### src/rtl/display_out_unit_pkg.sv
// Shared constants and types for the OUT-instruction display unit:
// segment patterns, FSM state encoding and the double-dabble digit adjust.
package display_out_unit_pkg;

    localparam logic [6:0] SEG_BLANK = 7'h7F;
    localparam logic [6:0] SEG_MINUS = 7'h3F;

    typedef enum logic [1:0] {
        ST_IDLE   = 2'd0,
        ST_SHIFT  = 2'd1,
        ST_UPDATE = 2'd2
    } state_t;

    // Width of a counter that indexes n shift steps (at least 1 bit).
    function automatic int bitcnt_w(input int n);
        return (n > 1) ? $clog2(n) : 1;
    endfunction

    function automatic logic [3:0] dabble_adj(input logic [3:0] d);
        return (d >= 4'd5) ? d + 4'd3 : d;
    endfunction

endpackage

### src/rtl/display_out_unit_seg7_encode.sv
// Combinational BCD digit to active-low 7-segment pattern (bit 0 = seg a).
// Non-decimal codes render blank.
module seg7_encode
    import display_out_unit_pkg::*;
(
    input  logic [3:0] bcd,
    output logic [6:0] seg
);

    always_comb begin
        seg = SEG_BLANK;
        case (bcd)
            4'd0: seg = 7'h40;
            4'd1: seg = 7'h79;
            4'd2: seg = 7'h24;
            4'd3: seg = 7'h30;
            4'd4: seg = 7'h19;
            4'd5: seg = 7'h12;
            4'd6: seg = 7'h02;
            4'd7: seg = 7'h78;
            4'd8: seg = 7'h00;
            4'd9: seg = 7'h10;
            default: seg = SEG_BLANK;
        endcase
    end

endmodule

### src/rtl/display_out_unit.sv
// OUT-instruction display unit: serial double-dabble conversion of a latched
// register value, then a single registered update of N_DIGITS 7-seg displays.
module display_out_unit
    import display_out_unit_pkg::*;
#(
    parameter int DATA_W   = 32,
    parameter int N_DIGITS = 4,
    parameter int BLANK_LZ = 1
) (
    input  logic                  CLOCK_50,
    input  logic                  reset,
    input  logic                  out_valid,
    output logic                  out_ready,
    input  logic [DATA_W-1:0]     out_data,
    input  logic                  signed_mode,
    output logic [7*N_DIGITS-1:0] hex_seg,
    output logic                  done,
    output logic                  overflow,
    output logic [1:0]            state_dbg
);

    localparam int BCD_W = 4 * N_DIGITS;
    localparam int CNT_W = bitcnt_w(DATA_W);

    // Handshake: a strobe transfers on a rising edge where out_valid and
    // out_ready are both high; out_ready is high exactly while the FSM is idle.
    state_t             state, state_next;
    logic [DATA_W-1:0]  mag;
    logic [BCD_W-1:0]   bcd, bcd_adj;
    logic [CNT_W-1:0]   bitcnt;
    logic               neg, ovf_int, show_ovf, lead;
    logic [6:0]         seg_raw [N_DIGITS];
    logic [7*N_DIGITS-1:0] seg_next;

    assign out_ready = (state == ST_IDLE);
    assign state_dbg = state;

    always_ff @(posedge CLOCK_50) begin
        if (reset) state <= ST_IDLE;
        else       state <= state_next;
    end

    always_comb begin
        state_next = state;
        case (state)
            ST_IDLE:   if (out_valid) state_next = ST_SHIFT;
            ST_SHIFT:  if (bitcnt == CNT_W'(DATA_W - 1)) state_next = ST_UPDATE;
            ST_UPDATE: state_next = ST_IDLE;
            default:   state_next = ST_IDLE;
        endcase
    end

    always_comb begin
        bcd_adj = '0;
        for (int k = 0; k < N_DIGITS; k++)
            bcd_adj[4*k +: 4] = dabble_adj(bcd[4*k +: 4]);
    end

    always_ff @(posedge CLOCK_50) begin
        if (reset) begin
            mag      <= '0;
            bcd      <= '0;
            bitcnt   <= '0;
            neg      <= 1'b0;
            ovf_int  <= 1'b0;
            hex_seg  <= '1;
            done     <= 1'b0;
            overflow <= 1'b0;
        end else begin
            done <= 1'b0;
            case (state)
                ST_IDLE: if (out_valid) begin
                    // -x of the most-negative value wraps to 2^(DATA_W-1), the true magnitude.
                    mag     <= (signed_mode && out_data[DATA_W-1]) ? -out_data : out_data;
                    neg     <= signed_mode && out_data[DATA_W-1];
                    bcd     <= '0;
                    bitcnt  <= '0;
                    ovf_int <= 1'b0;
                end
                ST_SHIFT: begin
                    {bcd, mag} <= {bcd_adj[BCD_W-2:0], mag, 1'b0};
                    ovf_int    <= ovf_int | bcd_adj[BCD_W-1];
                    bitcnt     <= bitcnt + 1'b1;
                end
                ST_UPDATE: begin
                    hex_seg  <= seg_next;
                    overflow <= show_ovf;
                    done     <= 1'b1;
                end
                default: ;
            endcase
        end
    end

    for (genvar g = 0; g < N_DIGITS; g++) begin : g_enc
        seg7_encode u_enc (
            .bcd (bcd[4*g +: 4]),
            .seg (seg_raw[g])
        );
    end

    // Walk from the top digit down; 'lead' stays set until the first nonzero digit.
    always_comb begin
        show_ovf = ovf_int | (neg & (bcd[BCD_W-1 -: 4] != 4'd0));
        lead     = 1'b1;
        seg_next = '1;
        for (int k = N_DIGITS - 1; k >= 0; k--) begin
            if (bcd[4*k +: 4] != 4'd0) lead = 1'b0;
            if (show_ovf)
                seg_next[7*k +: 7] = SEG_MINUS;
            else if (neg && (k == N_DIGITS - 1))
                seg_next[7*k +: 7] = SEG_MINUS;
            else if ((BLANK_LZ != 0) && lead && (k != 0))
                seg_next[7*k +: 7] = SEG_BLANK;
            else
                seg_next[7*k +: 7] = seg_raw[k];
        end
    end

endmodule

### config.mk
export PLATFORM = ihp-sg13g2
export DESIGN_NAME = display_out_unit
export DESIGN_NICKNAME = d
export VERILOG_FILES = /design/src/rtl/display_out_unit_pkg.sv /design/src/rtl/display_out_unit_seg7_encode.sv /design/src/rtl/display_out_unit.sv
export SDC_FILE = /design/constraint.sdc
export NUM_CORES = 1
export LEC_CHECK = 0
export BUFFER_PORTS_ARGS = -buffer_cell sg13g2_buf_2
export CORE_MARGIN = 18
export CORE_UTILIZATION = 60
export CTS_BUF_LIST = sg13g2_buf_4
export CTS_CLUSTER_SIZE = 8
export DETAILED_ROUTE_END_ITERATION = 16
export GPL_ROUTABILITY_DRIVEN = 0
export HOLD_SLACK_MARGIN = 0.06
export PLACE_DENSITY = 0.83
export SLEW_MARGIN = 20
export SYNTH_ARGS = -nofsm -noshare
export SYNTH_HDL_FRONTEND = slang
export SYNTH_SLANG_ARGS = --single-unit
### constraint.sdc
create_clock -name CLOCK_50 -period 2.2 [get_ports CLOCK_50]
set_input_delay 0.44 -clock CLOCK_50 [delete_from_list [all_inputs] [get_ports CLOCK_50]]
set_output_delay 0.44 -clock CLOCK_50 [all_outputs]
set_load 0.01 [all_outputs]
==> key figures <==
Status
  – Status: complete, but fails checks
  – Violated checks: fanout limit

Setup path
  – Slowest-stage cell, CP: a221oi_1
  – Max FO, Critical Path: 8
  – Worst path required time: 2.45 ns
  – CP Data Arrival Time: 1.92 ns
  – Critical path class: reg2reg
  – CP Launch Type: register
  – Crit path max-delay family: simple AND/OR/NAND/NOR gates
  – Cell Chain, Critical Path: nor2b_1 > buf_1 > and2_1 > a221oi_1 > nand2_2 > a22oi_1 > nand3_1
  – Nature of the critical path endpoint: register
  – CP Buf/Inv Count: 1
  – Slowest cell delay on critical path: 0.39 ns

Global routing
  – Initial antenna violation count: 0
  – Vias in the first global route: 5457
  – First-pass GRT wire length: 33200 um
  – Metal2 GRT Util: 24.6%
  – Metal4 Resource Use GR: 0%
  – Total GRT Usage: 9.28%
  – GRT busiest layer: Metal2
  – Metal3 usage: 13.8%
  – Grt ovf: 0
  – Largest net degree at the start of global routing: 17

Placement
  – Cell Area, Placed: 12500 um^2
  – PortBufs: 68
  – HPWL Detailed: 15400 um

Pwr
  – Sequential Power Share: 62.8%
  – Pwr dens: 339 nW/um^2
  – Logic pwr share: 5.5%
  – Internal Power: 0.00372 W
  – Total Power: 0.00451 W
  – Switching power: 0.000785 W
  – Static Leak: 402 nW
  – Sw Share: 17.4%
  – Clk pwr share: 31.7%
  – Worst VDD drop: 6990 uV

Synth
  – Syn Inst Count: 718
  – Post-synthesis sequential area ratio: 49.9%
  – Syn_area_per_cell: 15.7 um^2
  – Cell area after synthesis: 11300 um^2
  – Synth Register Bits: 115
  – Synth cell types: 35
  – Synth warnings: 1

Clock network
  – Clock Tree Root: buf_4
  – Hold_buf cts: 0
  – Clock sinks: 115
  – Clock Latency Late Sink: 0.38 ns
  – Max Root-Sink Buffers: 3
  – Reg clk slew, reported paths: 0.04 ns
  – H-tree levels: 5
  – # Post-CTS Setup Buffers: 0
  – Cts repair resizes: 0
  – Cts bufs inserted: 49
  – CTS tree: done

Final layout
  – Fin nets: 973
  – Filler instances: 879
  – Share of layout cells above drive strength 1: 13.5%
  – Ant. Diodes: 0
  – Core Util, Final: 71.4%
  – Fin area: 13300 um^2
  – Area Growth Syn to Fin: 17.8%
  – Most frequent cells in the layout: 115 x dfrbpq_1, 115 x tiehi, 87 x nor2_1

Drt
  – Drt total wl: 20400 um
  – Metal3 wire len: 8620 um
  – DR vias: 5553
  – Metal4 Wirelength: 873 um
  – DRC Markers: 0
  – ANT nets after route: 0
  – Metal2 WL: 10900 um
  – Routed WL per cell: 21.5 um
  – First-pass detailed-route iteration total: 5
  – Iter 0 DRT Violations: 389
  – DR vias/cell: 5.86

Timing
  – Worst slew pin tran: 0.462 ns
  – Post-layout min period: 1.67 ns
  – Setup TNS after final layout: 0 ns
  – Final hold viol count: 0
  – Setup Viol. Count Final: 0
  – RSZ-0062 raised after global routing: false
  – Max Slew Vio Count: 0
  – Hold_ws: 0.272 ns
  – Final Cycle Share: 75.9%
  – Max Clock Freq: 599 MHz
  – Max-fanout violation count: 1
  – Relative slew slack: 81.6%
  – Clock skew: 0.00770 ns

Die
  – Die area: 30000 um^2
  – Width of the die: 173 um
  – Tap cell instance count: 0
  – Core area: 18600 um^2
  – Die Ht: 173 um
  – Initial core utilization: 60.6%
  – Row count: 36
  – I/O Pins: 69

Worst hold path
  – Min-Delay Path Class: in2reg

Flow run
  – MaxCap Viol Count: 0
## power groups by stage
| stage | sequential [W] | combinational, W | clock, W |
|---|---|---|---|
| after floorplan | 0.00285 | 0.000172 | 0 |
| after global placement | 0.00286 | 0.000230 | 0 |
| final | 0.00283 | 0.000248 | 0.00143 |
| after detailed placement | 0.00286 | 0.000241 | 0 |
| after CTS | 0.00283 | 0.000242 | 0.00144 |
| after global routing | 0.00283 | 0.000279 | 0.00155 |
## tightest hold or removal path: stages
cell,delay (ns)
buf_2,0.08
a22oi_1,0.06
nor2_1,0.04
## through the flow
stage               setup slack [ns]  cells
finish                         0.529    948
global route                   0.381    948
CTS                            0.538    948
detailed placement             0.346    886
global placement               0.446    886
floorplan                      0.661    832
## kinds of logic after synthesis
group / share of synthesized area [%]
buffers and inverters: 6.27
other: 0.0643
xor gates and xnor gates: 5.28
muxes: 0.161
and+or+nand+nor: 20.5
AOI/OAI and AO/OA: 17.8
DFF: 49.9
## layout make-up
class	count	area [um^2]	area share, %
flip-flops and latches	115	5630	42.4
clock buffers	49	711	5.35
tie cells	115	835	6.28
clock inverters	13	70.8	0.533
inverters	23	125	0.942
multi-input cells	516	4930	37.1
repair buffers	117	976	7.35
## sequential cells by signal (all words and copies together) (netlist names)
register	flops
overflow	1
hex_seg	28
state_dbg	2
g_enc.u_enc.seg	28
bcd	16
ovf_int	1
mag	32
done	1
bitcnt	5
neg	1
## per-layer routing
layer	vias up	part of all wire, %
Metal5	-	0.18
Metal4	7	4.3
Metal3	179	42
Metal2	2485	53
Metal1	2882	-
## synth_stat cells, drive strengths merged
cell / instances / area [um^2]
a22oi: 46 / 499
a21oi: 64 / 586
a221oi: 7 / 102
a21o: 9 / 114
and2: 13 / 118
buf: 63 / 582
nor4: 7 / 109
nand3: 21 / 191
xor2: 20 / 290
tiehi: 1 / 7.26
nand3b: 2 / 25.4
nor3: 19 / 172
or3: 3 / 38.1
o21ai: 78 / 708
and3: 4 / 50.8
or4: 6 / 87.1
dfrbpq: 115 / 5630
nand2b: 4 / 36.3
nor2b: 7 / 63.5
mux2: 1 / 18.1
nand2: 65 / 486
nor2: 88 / 642
or2: 28 / 254
and4: 1 / 14.5
nand4: 2 / 21.8
xnor2: 21 / 305
inv: 23 / 125
## path summary, 6_finish.rpt
path / startpoint / endpoint / slack (ns) / cells after the start
setup reg to reg: state_dbg[1] / g_enc[3].u_enc.seg[6] / 0.53 / 7
hold reg to reg: g_enc[0].u_enc.seg[0] / hex_seg[0] / 0.30 / 2
setup / recovery: state_dbg[1] / g_enc[3].u_enc.seg[6] / 0.53 / 7
hold / removal: out_data[0] / mag[0] / 0.27 / 3
Note: power is estimated with default switching activity, not from simulation.
